### config.mk
export PLATFORM = ihp-sg13g2
export DESIGN_NAME = alu_reg_unit
export DESIGN_NICKNAME = d
export VERILOG_FILES = /design/src/rtl/alu_pkg.sv /design/src/rtl/alu_addsub.sv /design/src/rtl/alu_reg_unit.sv
export SDC_FILE = /design/constraint.sdc
export NUM_CORES = 1
export LEC_CHECK = 0
export ABC_AREA = 1
export BUFFER_PORTS_ARGS = -buffer_cell sg13g2_buf_2
export CAP_MARGIN = 0
export CORE_AREA = 22 22 85 88
export CTS_CLUSTER_DIAMETER = 60
export DETAILED_ROUTE_END_ITERATION = 8
export DIE_AREA = 0 0 107 110
export GPL_TIMING_DRIVEN = 0
export PLACE_DENSITY = 0.48
export SLEW_MARGIN = 20
export SYNTH_ARGS = -nofsm -noshare
export SYNTH_HDL_FRONTEND = slang
export SYNTH_SLANG_ARGS = --single-unit
### constraint.sdc
create_clock -name clk -period 1.3 [get_ports clk]
set_input_delay 0.26 -clock clk [delete_from_list [all_inputs] [get_ports clk]]
set_output_delay 0.26 -clock clk [all_outputs]
set_load 0.005 [all_outputs]
### src/rtl/alu_pkg.sv
// Shared definitions for the registered two-operand ALU: operation encoding
// and control width.
package alu_pkg;

  localparam int unsigned CTRL_W = 2;

  typedef enum logic [CTRL_W-1:0] {
    ALU_ADD = 2'b00,
    ALU_SUB = 2'b01,
    ALU_AND = 2'b10,
    ALU_OR  = 2'b11
  } alu_op_e;

  // Signed overflow of x + y = s: operands share a sign the sum does not.
  function automatic logic add_ovf(input logic x_msb, input logic y_msb, input logic s_msb);
    return (x_msb == y_msb) && (s_msb != x_msb);
  endfunction

endpackage

### src/rtl/alu_addsub.sv
// Combinational adder/subtractor: one shared adder, b inverted and carry-in
// raised for subtraction so a - b is formed as a + ~b + 1.
module alu_addsub
  import alu_pkg::*;
#(
  parameter int unsigned width_p = 4
) (
  input  logic [width_p-1:0] a_i,
  input  logic [width_p-1:0] b_i,
  input  logic               sub_i,
  output logic [width_p-1:0] sum_o,
  output logic               ov_o
);

  logic [width_p-1:0] b_eff_s;
  logic [width_p-1:0] cin_s;

  assign b_eff_s = b_i ^ {width_p{sub_i}};
  assign cin_s   = {{(width_p-1){1'b0}}, sub_i};
  // Carry-out is intentionally dropped; the result wraps modulo 2^width_p.
  assign sum_o   = a_i + b_eff_s + cin_s;
  // With b inverted, "same sign as effective b" covers the subtract rule too.
  assign ov_o    = add_ovf(a_i[width_p-1], b_eff_s[width_p-1], sum_o[width_p-1]);

endmodule

### src/rtl/alu_reg_unit.sv
// Two-operand ALU (ADD/SUB/AND/OR) with registered result and signed
// overflow flag; one-cycle latency, synchronous active-high reset.
module alu_reg_unit
  import alu_pkg::*;
#(
  parameter int unsigned width_p = 4
) (
  input  logic                clk,
  input  logic                reset,
  input  logic [CTRL_W-1:0]   control,
  input  logic [width_p-1:0]  a,
  input  logic [width_p-1:0]  b,
  output logic [width_p-1:0]  res,
  output logic                ov
);

  alu_op_e            op_s;
  logic               sub_s;
  logic [width_p-1:0] sum_s;
  logic               sum_ov_s;
  logic [width_p-1:0] res_d;
  logic               ov_d;
  logic [width_p-1:0] res_q;
  logic               ov_q;

  assign op_s  = alu_op_e'(control);
  assign sub_s = (op_s == ALU_SUB);

  alu_addsub #(
    .width_p (width_p)
  ) u_addsub (
    .a_i   (a),
    .b_i   (b),
    .sub_i (sub_s),
    .sum_o (sum_s),
    .ov_o  (sum_ov_s)
  );

  // Operation select; anything unrecognised behaves as ADD.
  always_comb begin
    res_d = sum_s;
    ov_d  = sum_ov_s;
    unique case (op_s)
      ALU_ADD: begin
        res_d = sum_s;
        ov_d  = sum_ov_s;
      end
      ALU_SUB: begin
        res_d = sum_s;
        ov_d  = sum_ov_s;
      end
      ALU_AND: begin
        res_d = a & b;
        ov_d  = 1'b0;
      end
      ALU_OR: begin
        res_d = a | b;
        ov_d  = 1'b0;
      end
      default: begin
        res_d = sum_s;
        ov_d  = sum_ov_s;
      end
    endcase
  end

  // Output register; reset overrides the incoming operation.
  always_ff @(posedge clk) begin
    if (reset) begin
      res_q <= {width_p{1'b0}};
      ov_q  <= 1'b0;
    end else begin
      res_q <= res_d;
      ov_q  <= ov_d;
    end
  end

  assign res = res_q;
  assign ov  = ov_q;

endmodule

==> results of run 1 <==
-- final cells by class --
cell class              count  area [um2]
flip-flops and latches      5         245
tie cells                   5        36.3
repair buffers             16         145
clock buffers               3        27.2
fillers                   300        3010
clock inverters             1        5.44
multi-input cells          49         474
plain buffers               1        45.4
inverters                   8        56.2
-- path summary, 6_finish.rpt --
check,startpoint,to,slack [ps]
worst min-delay path,reset,res[3]$_SDFF_PP0_,240
worst max-delay path,control[1],res[3]$_SDFF_PP0_,180
-- flip-flops by register name, summed over array words and instances (netlist names) --
| name | flops |
|---|---|
| ov | 1 |
| res | 4 |
-- repair_timing --
action                     4_1_cts  5_1_grt
resized for setup                0        1
setup buffers                    0        0
setup endpoints to repair        0        2
hold buffers                     0        0
-- synth_stat cells --
library cell  instances
a21oi_1               6
a21oi_2               1
buf_16                1
dfrbpq_1              5
inv_1                 7
inv_8                 1
nand2_1               9
nand2_2               6
nand2b_1              1
nand3_1               6
nand3b_1              1
nor2_1                4
nor2_2                1
nor2b_1               2
nor2b_2               1
nor3_1                1
o21ai_1               4
or2_1                 1
tiehi                 1
xnor2_1               4
xor2_1                1
-- per-stage QoR --
| step | setup WS, ps | setup TNS [ps] | util (%) | total power [mW] |
|---|---|---|---|---|
| floorplan | 269 | 0 | - | 0.292 |
| global placement | 122 | 0 | 24.6 | 0.325 |
| detailed placement | -33.9 | -64.0 | 24.7 | 0.327 |
| CTS | 114 | 0 | 25.6 | 0.413 |
| global route | 50.4 | 0 | 25.6 | 0.439 |
| finish | 178 | 0 | 25.6 | 0.409 |
-- layer usage --
| metal | wire, um | track usage [%] | vias to the layer above |
|---|---|---|---|
| Metal1 | - | - | 250 |
| Metal2 | 926 | 5.76 | 159 |
| Metal3 | 718 | 3.47 | 0 |
| Metal4 | 0 | 0 | 0 |
| Metal5 | 0 | 0 | - |
-- report_power, final --
group	internal, mW	switching (mW)
logic	0.0489	0.0497
registers	0.223	0.00170
clock network	0.0475	0.0377
-- cell families after synthesis --
group / after synthesis / synth area share, %
compound gates: 11 / 12.7
xor+xnor: 5 / 8.77
buf+inv: 9 / 12.3
flops: 5 / 29.6
other cells: 1 / 0.877
simple gates: 33 / 35.7
==> qor.yml, run 1 <==
syn_area_per_cell_um2: 12.9
routed_wl_um: 1640
cp.arrival_ps: 1140
hp-class: "input pin to flip-flop"
synth.distinct_cells: 21
cts_tree: "built"
num_io_pins: 17
clk_pin_slew_ps: 30
path_delay_family: "compound AO/OA/AOI/OAI gates"
viasPerCell: 4.65
hpwl_um: 1420
dieHeight_um: 110
synth_seq_cells: 5
min_path_cells: 2
maxSlewHeadroom_pct: 93.2
outcome: "complete, no violations"
drc: 0
cp_cell_sequence: "buf_16 -> buf_2 -> inv_8 -> nand2_2 -> o21ai_1 -> a21oi_2 -> nor2b_2 -> nand2b_1 -> nand2_1 -> a21oi_1"
taps: 0
die_area_um2: 11800
portBuffers: 15
yosysTopAreaCellShare_pct: 29.6
crit_buf_inv: 3
cts_buffers: 3
ys_warn_count: 1
fin_cells: 88
startpoint_type: "input pin"
ys_seq_area_share_pct: 29.6
p_per_area_nw_per_um2: 395
clock-sinks: 5
rsz0062_at_grt: "no"
ant_nets: 0
grt_max_degree: 9
period_needed_ps: 1120
whs_ps: 238
grt_overflow: 0
die_w_um: 107
vdd_drop_max_mv: 0.761
tightest_slew_ps: 170
synthTopCellsByArea: "dfrbpq_1 (30%), nand2_1 (7.9%), nand2_2 (7.9%)"
drt-initial-drc-count: 16
syn_inst: 64
p_leak_nw: 189
cts_root_buffer: "buf_2"
dr.pass1.iters: 4
layout.nets: 101
rows: 17
crit_fanout: 8
timing.fmax_mhz: 891
dr_total_vias: 409
dpl_cell_area_um2: 1000
grt_first_pass_wirelength_um: 2820
first_global_vias: 486
setup_violations: 0
area_growth_syn_to_layout_pct: 25.0
cp-end-kind: "flip-flop"
dp.cells: 84
finalInstanceArea_um2: 1030
hold_viol_final: 0
drive_above_1_share_pct: 34.1
cp_slowest_cell: "o21ai_1"
cap_violations: 0
wl_per_cell_um: 18.7
critical_path_class: "input pin to flip-flop"
crit_required_ps: 1320
drv_fanout: 0
final_max_slew_viol_count: 0
grt_use_total_pct: 2.25
netlist_area_um2: 827
yosysTopAreaCell: "dfrbpq_1"
antenna_found_initial: 0
final_common_cell: "buf_2"
num_antenna_cells: 0
place_congestion: 0.468
ctsHtreeMaxLevel: 1
layout.cells.most_common_list: "buf_2 (19), nand2_1 (9), inv_1 (8)"
design.core.area_um2: 4040
period_share_pct: 86.3
max_stage_delay_ps: 170
start_util_pct: 20.5
clockBufferDepth: 2
cp.depth: 10
(Power assumes the default switching activity.)
==> run 2, diff against run 1 <==
Settings changed: CORE_AREA 22 22 85 88 to 35 35 98 101, DIE_AREA 0 0 107 110 to 0 0 133 136.
==> qor.yml, run 2 (synthesized netlist as in run 1, its figures left out) <==
hold_viol_final: 0  # unchanged
dpl_cell_area_um2: 1000  # unchanged
rsz0062_at_grt: "no"  # unchanged
max_stage_delay_ps: 210  # was 170 ps
cp-end-kind: "flip-flop"  # unchanged
wl_per_cell_um: 21.2  # was 18.7 um
drc: 0  # unchanged
maxSlewHeadroom_pct: 90.7  # was 93.2%
clockBufferDepth: 2  # unchanged
grt_use_total_pct: 1.46  # was 2.25%
clock-sinks: 5  # unchanged
antenna_found_initial: 0  # unchanged
design.core.area_um2: 3800  # was 4040 um2
cp_slowest_cell: "buf_1"  # was o21ai_1
vdd_drop_max_mv: 0.769  # was 0.761 mV
hp-class: "input pin to flip-flop"  # unchanged
startpoint_type: "input pin"  # unchanged
portBuffers: 15  # unchanged
grt_use_metal3_pct: 2.64  # was 3.47%
cts_tree: "built"  # unchanged
largest_register_ffs: 4  # unchanged
outcome: "complete, no violations"  # unchanged
cp.arrival_ps: 1190  # was 1140 ps
setup_ws_ps: 131  # was 178 ps
cts_buffers: 3  # unchanged
whs_ps: 238  # about the same
place_congestion: 0.480  # was 0.468
nFillCells: 284  # was 300
dieHeight_um: 136  # was 110 um
die_area_um2: 18100  # was 11,800 um2
dr.pass1.iters: 4  # unchanged
final_common_cell: "buf_2"  # unchanged
routed_wl_um: 1860  # was 1640 um
timing.fmax_mhz: 855  # was 891 MHz
grt_first_pass_wirelength_um: 2790  # was 2820 um
fin_cells: 88  # unchanged
hold_buffers: 0  # unchanged
drt-initial-drc-count: 13  # was 16
cts_root_buffer: "buf_2"  # unchanged
final_util_pct: 27.1  # was 25.6%
clk_pin_slew_ps: 30  # about the same
num_antenna_cells: 0  # unchanged
layout.cells.most_common_list: "buf_2 (18), nand2_1 (9), inv_1 (8)"  # was buf_2 (19), nand2_1 (9), inv_1 (8)
ctsResizeCount: 0  # unchanged
critical_path_class: "input pin to flip-flop"  # unchanged
finalInstanceArea_um2: 1030  # about the same
cts_setup_buffers: 0  # unchanged
grtUsagemetal2_pct: 3.27  # was 5.76%
layout.nets: 101  # unchanged
ant_nets: 0  # unchanged
grtUsagemetal4_pct: 0  # unchanged
p_total_uw: 409  # about the same
crit_required_ps: 1320  # about the same
die_w_um: 133  # was 107 um
area_growth_syn_to_layout_pct: 24.8  # was 25.0%
cap_violations: 0  # unchanged
grt.busiest_layer: "Metal2"  # unchanged
dp.cells: 84  # unchanged
drv_fanout: 0  # unchanged
hpwl_um: 1660  # was 1420 um
setup_violations: 0  # unchanged
grt_overflow: 0  # unchanged
ctsHtreeMaxLevel: 1  # unchanged
taps: 0  # unchanged
rows: 16  # was 17
final_max_slew_viol_count: 0  # unchanged
num_io_pins: 17  # unchanged
first_global_vias: 466  # was 486
grt_max_degree: 9  # unchanged
period_needed_ps: 1170  # was 1120 ps
period_share_pct: 89.9  # was 86.3%
viasPerCell: 4.83  # was 4.65
p_per_area_nw_per_um2: 396  # was 395 nW/um2
start_util_pct: 21.8  # was 20.5%
drive_above_1_share_pct: 33.0  # was 34.1%
crit_fanout: 8  # unchanged
post-place-ws_ps: -25.4  # was -33.9 ps
setup_tns_ps: 0  # unchanged
tightest_slew_ps: 234  # was 170 ps
cp_cell_sequence: "buf_16 -> buf_1 -> nor2_2 -> nand2_1 -> nand2_2 -> nand2_1 -> nand2_2 -> nor2b_2 -> nand2b_1 -> xnor2_1 -> nor2_1"  # was buf_16 -> buf_2 -> inv_8 -> nand2_2 -> o21ai_1 -> a21oi_2 -> nor2b_2 -> nand2b_1 -> nand2_1 -> a21oi_1
dr_total_vias: 425  # was 409
p_leak_nw: 176  # was 189 nW
-- run 2: cell types whose count changed in the layout (fill, tap and decap cells not counted) --
cell   before  now
buf_1       0    1
buf_2      19   18
-- run 2: worst max-delay path: cells and delay by family --
| kind | cells | cell delay, ps |
|---|---|---|
| and+or+nand+nor | 8 | 580 |
| buffers and inverters | 2 | 260 |
| xor gates and xnor gates | 1 | 100 |
-- run 2: final timing paths --
path	startpoint	to	slack [ps]	depth (start not counted)
max	control[1]	ov$_SDFF_PP0_	130	11
min	reset	res[3]$_SDFF_PP0_	240	2
-- run 2: area by class of cell --
| cell class | count | area (um2) | share of cell area [%] |
|---|---|---|---|
| Clock inverter | 1 | 5.44 | 0.527 |
| Timing Repair Buffer | 16 | 143 | 13.9 |
| Inverter | 8 | 56.2 | 5.45 |
| Tie cell | 5 | 36.3 | 3.51 |
| Sequential cell | 5 | 245 | 23.7 |
| Clock buffer | 3 | 27.2 | 2.64 |
| Multi-Input combinational cell | 49 | 474 | 45.9 |
| Buffer | 1 | 45.4 | 4.39 |
-- run 2: layer usage --
metal / vias up / wire, um / share of wire (%)
Metal5: - / 0 / 0
Metal4: 0 / 0 / 0
Metal1: 250 / - / -
Metal2: 175 / 905 / 49
Metal3: 0 / 958 / 51
-- run 2: power breakdown --
| part | switching (mW) | internal, mW |
|---|---|---|
| combinational | 0.0500 | 0.0487 |
| clock | 0.0379 | 0.0475 |
| sequential | 0.00166 | 0.223 |
| total | 0.0896 | 0.319 |
==> run 3, diff against run 2 <==
Settings changed: ABC_AREA 1 to unset, PLACE_DENSITY 0.48 to 0.56, SETUP_SLACK_MARGIN set to 0.4.
==> qor.yml, run 3 <==
place_congestion: 0.478  # was 0.480
setup_ws_ps: 85.1  # was 131 ps
outcome: "complete, no violations"  # unchanged
cp_cell_sequence: "buf_2 -> nand2_1 -> a221oi_1 -> nor3_2 -> a221oi_1 -> or4_1 -> or4_1"  # was buf_16 -> buf_1 -> nor2_2 -> nand2_1 -> nand2_2 -> nand2_1 -> nand2_2 -> nor2b_2 -> nand2b_1 -> xnor2_1 -> nor2_1
layout.cells.most_common_list: "buf_2 (18), nor2_1 (9), a21oi_1 (8), inv_1 (8), a221oi_1 (8)"  # was buf_2 (18), nand2_1 (9), inv_1 (8)
min_path_cells: 2  # unchanged
ys_seq_area_share_pct: 22.0  # was 29.6%
grtUsagemetal4_pct: 0  # unchanged
antenna_found_initial: 0  # unchanged
tightest_slew_ps: 236  # was 234 ps
grt_overflow: 0  # unchanged
cts_tree: "built"  # unchanged
drc: 0  # unchanged
post-place-ws_ps: -285  # was -25.4 ps
yosysTopAreaCellShare_pct: 22.0  # was 29.6%
viasPerCell: 6.17  # was 4.83
max_stage_delay_ps: 230  # was 210 ps
dr_total_vias: 734  # was 425
taps: 0  # unchanged
num_antenna_cells: 0  # unchanged
crit_required_ps: 1320  # about the same
grt_use_total_pct: 2.05  # was 1.46%
crit_buf_inv: 1  # was 2
setup_violations: 0  # unchanged
rsz0062_at_grt: "yes"  # was no
first_global_vias: 737  # was 466
grtUsagemetal2_pct: 5.25  # was 3.27%
synth_seq_cells: 5  # unchanged
wl_per_cell_um: 23.0  # was 21.2 um
whs_ps: 278  # was 238 ps
hp-class: "input pin to flip-flop"  # unchanged
crit_fanout: 7  # was 8
syn_area_per_cell_um2: 12.7  # was 12.9 um2
cp.depth: 7  # was 11
design.core.area_um2: 3800  # unchanged
hold_viol_final: 0  # unchanged
critical_path_class: "input pin to flip-flop"  # unchanged
layout.nets: 132  # was 101
hpwl_um: 2230  # was 1660 um
ys_warn_count: 1  # unchanged
p_leak_nw: 152  # was 176 nW
crit_start: "b[0]"  # was control[1]
cts_buffers: 3  # unchanged
syn_inst: 88  # was 64
startpoint_type: "input pin"  # unchanged
grt_max_degree: 9  # unchanged
cp-end-kind: "flip-flop"  # unchanged
die_area_um2: 18100  # unchanged
period_needed_ps: 1210  # was 1170 ps
worstSetupEndpoint: "res[3]$_SDFF_PP0_"  # was ov$_SDFF_PP0_
register_area_um2: 245  # unchanged
synth.distinct_cells: 25  # was 21
num_io_pins: 17  # unchanged
synthTopCellsByArea: "dfrbpq_1 (22%), a221oi_1 (10%), a21oi_1 (7.3%)"  # was dfrbpq_1 (30%), nand2_1 (7.9%), nand2_2 (7.9%)
nFillCells: 263  # was 284
fin_cells: 119  # was 88
synth_common_cells: "nor2_1 (10), a21oi_1 (9), a221oi_1 (8), inv_1 (8)"  # was nand2_1 (9), inv_1 (7), a21oi_1 (6), nand2_2 (6), nand3_1 (6)
grt_first_pass_wirelength_um: 4320  # was 2790 um
p_per_area_nw_per_um2: 313  # was 396 nW/um2
maxSlewHeadroom_pct: 90.6  # was 90.7%
routed_wl_um: 2730  # was 1860 um
synth_flop_cell: "dfrbpq_1"  # unchanged
grt.busiest_layer: "Metal2"  # unchanged
drv_fanout: 0  # unchanged
cp.arrival_ps: 1240  # was 1190 ps
multiInputGateArea_um2: 771  # was 474 um2
final_max_slew_viol_count: 0  # unchanged
clockBufferDepth: 2  # unchanged
cp_slowest_cell: "or4_1"  # was buf_1
netlist_area_um2: 1110  # was 827 um2
ctsHtreeMaxLevel: 1  # unchanged
cap_violations: 0  # unchanged
dr.pass1.iters: 4  # unchanged
grt_use_metal3_pct: 3.21  # was 2.64%
yosysTopAreaCell: "dfrbpq_1"  # unchanged
dieHeight_um: 136  # unchanged
hold_buffers: 0  # unchanged
ant_nets: 0  # unchanged
portBuffers: 15  # unchanged
dpl_cell_area_um2: 1300  # was 1000 um2
final_common_cell: "buf_2"  # unchanged
clk_pin_slew_ps: 40  # was 30 ps
die_w_um: 133  # unchanged
timing.fmax_mhz: 823  # was 855 MHz
cts_root_buffer: "buf_2"  # unchanged
drt-initial-drc-count: 45  # was 13
drive_above_1_share_pct: 26.1  # was 33.0%
start_util_pct: 29.3  # was 21.8%
largest_register_ffs: 4  # unchanged
finalInstanceArea_um2: 1460  # was 1030 um2
area_growth_syn_to_layout_pct: 31.4  # was 24.8%
clock-sinks: 5  # unchanged
dp.cells: 109  # was 84
period_share_pct: 93.5  # was 89.9%
path_delay_family: "simple AND/OR/NAND/NOR gates"  # unchanged
rows: 16  # unchanged
vdd_drop_max_mv: 0.546  # was 0.769 mV
yosysMostFrequentCell: "nor2_1"  # was nand2_1
[run 3: cells by family after synthesis]
logic type	Yosys count	share of synthesized area (%)
muxes	2	3.26
AOI/OAI and AO/OA	29	28.8
and+or+nand+nor	36	30.5
buffers and inverters	11	9.61
DFF	5	22.0
other	1	0.652
xor gates and xnor gates	4	5.21
[run 3: per-layer routing]
layer   wire [um]  share of wire, %
Metal2       1530                56
Metal3       1180                43
Metal4         27              0.99
Metal5          0                 0
[run 3: worst min path at each step]
stage | start | to | slack [ps]
floorplan | reset | res[1]$_SDFF_PP0_ | 320
detailed placement | reset | res[2]$_SDFF_PP0_ | 420
finish | reset | ov$_SDFF_PP0_ | 280
global route | reset | ov$_SDFF_PP0_ | 280
global placement | control[1] | ov$_SDFF_PP0_ | 390
CTS | reset | res[2]$_SDFF_PP0_ | 270
[run 3: area by class of cell]
cell class / instances / share of cell area, %
clock inverters: 1 / 0.372
plain buffers: 2 / 4.71
inverters: 9 / 3.84
flip-flops and latches: 5 / 16.7
multi-input cells: 71 / 52.7
repair buffers: 23 / 17.3
tie cells: 5 / 2.48
clock buffers: 3 / 1.86
[run 3: metrics by stage]
step	utilization (%)	TNS, ps	total power [mW]
after floorplan	-	0	0.308
after global placement	33.7	-244	0.354
after detailed placement	34.1	-637	0.357
after CTS	37.4	0	0.454
after global routing	38.5	0	0.484
final	38.5	0	0.459
[run 3: what timing repair did]
| action | in CTS | in global routing |
|---|---|---|
| gates cloned | 0 | 0 |
| setup endpoints to repair | 4 | 4 |
| setup buffers | 5 | 1 |
| gates resized for setup | 9 | 5 |
| pin swaps | 4 | 10 |
[run 3: power breakdown]
| group | switching [mW] | internal [mW] | total, mW |
|---|---|---|---|
| combinational | 0.0772 | 0.0707 | 0.148 |
| clock | 0.0378 | 0.0475 | 0.0854 |
| sequential | 0.00178 | 0.224 | 0.226 |
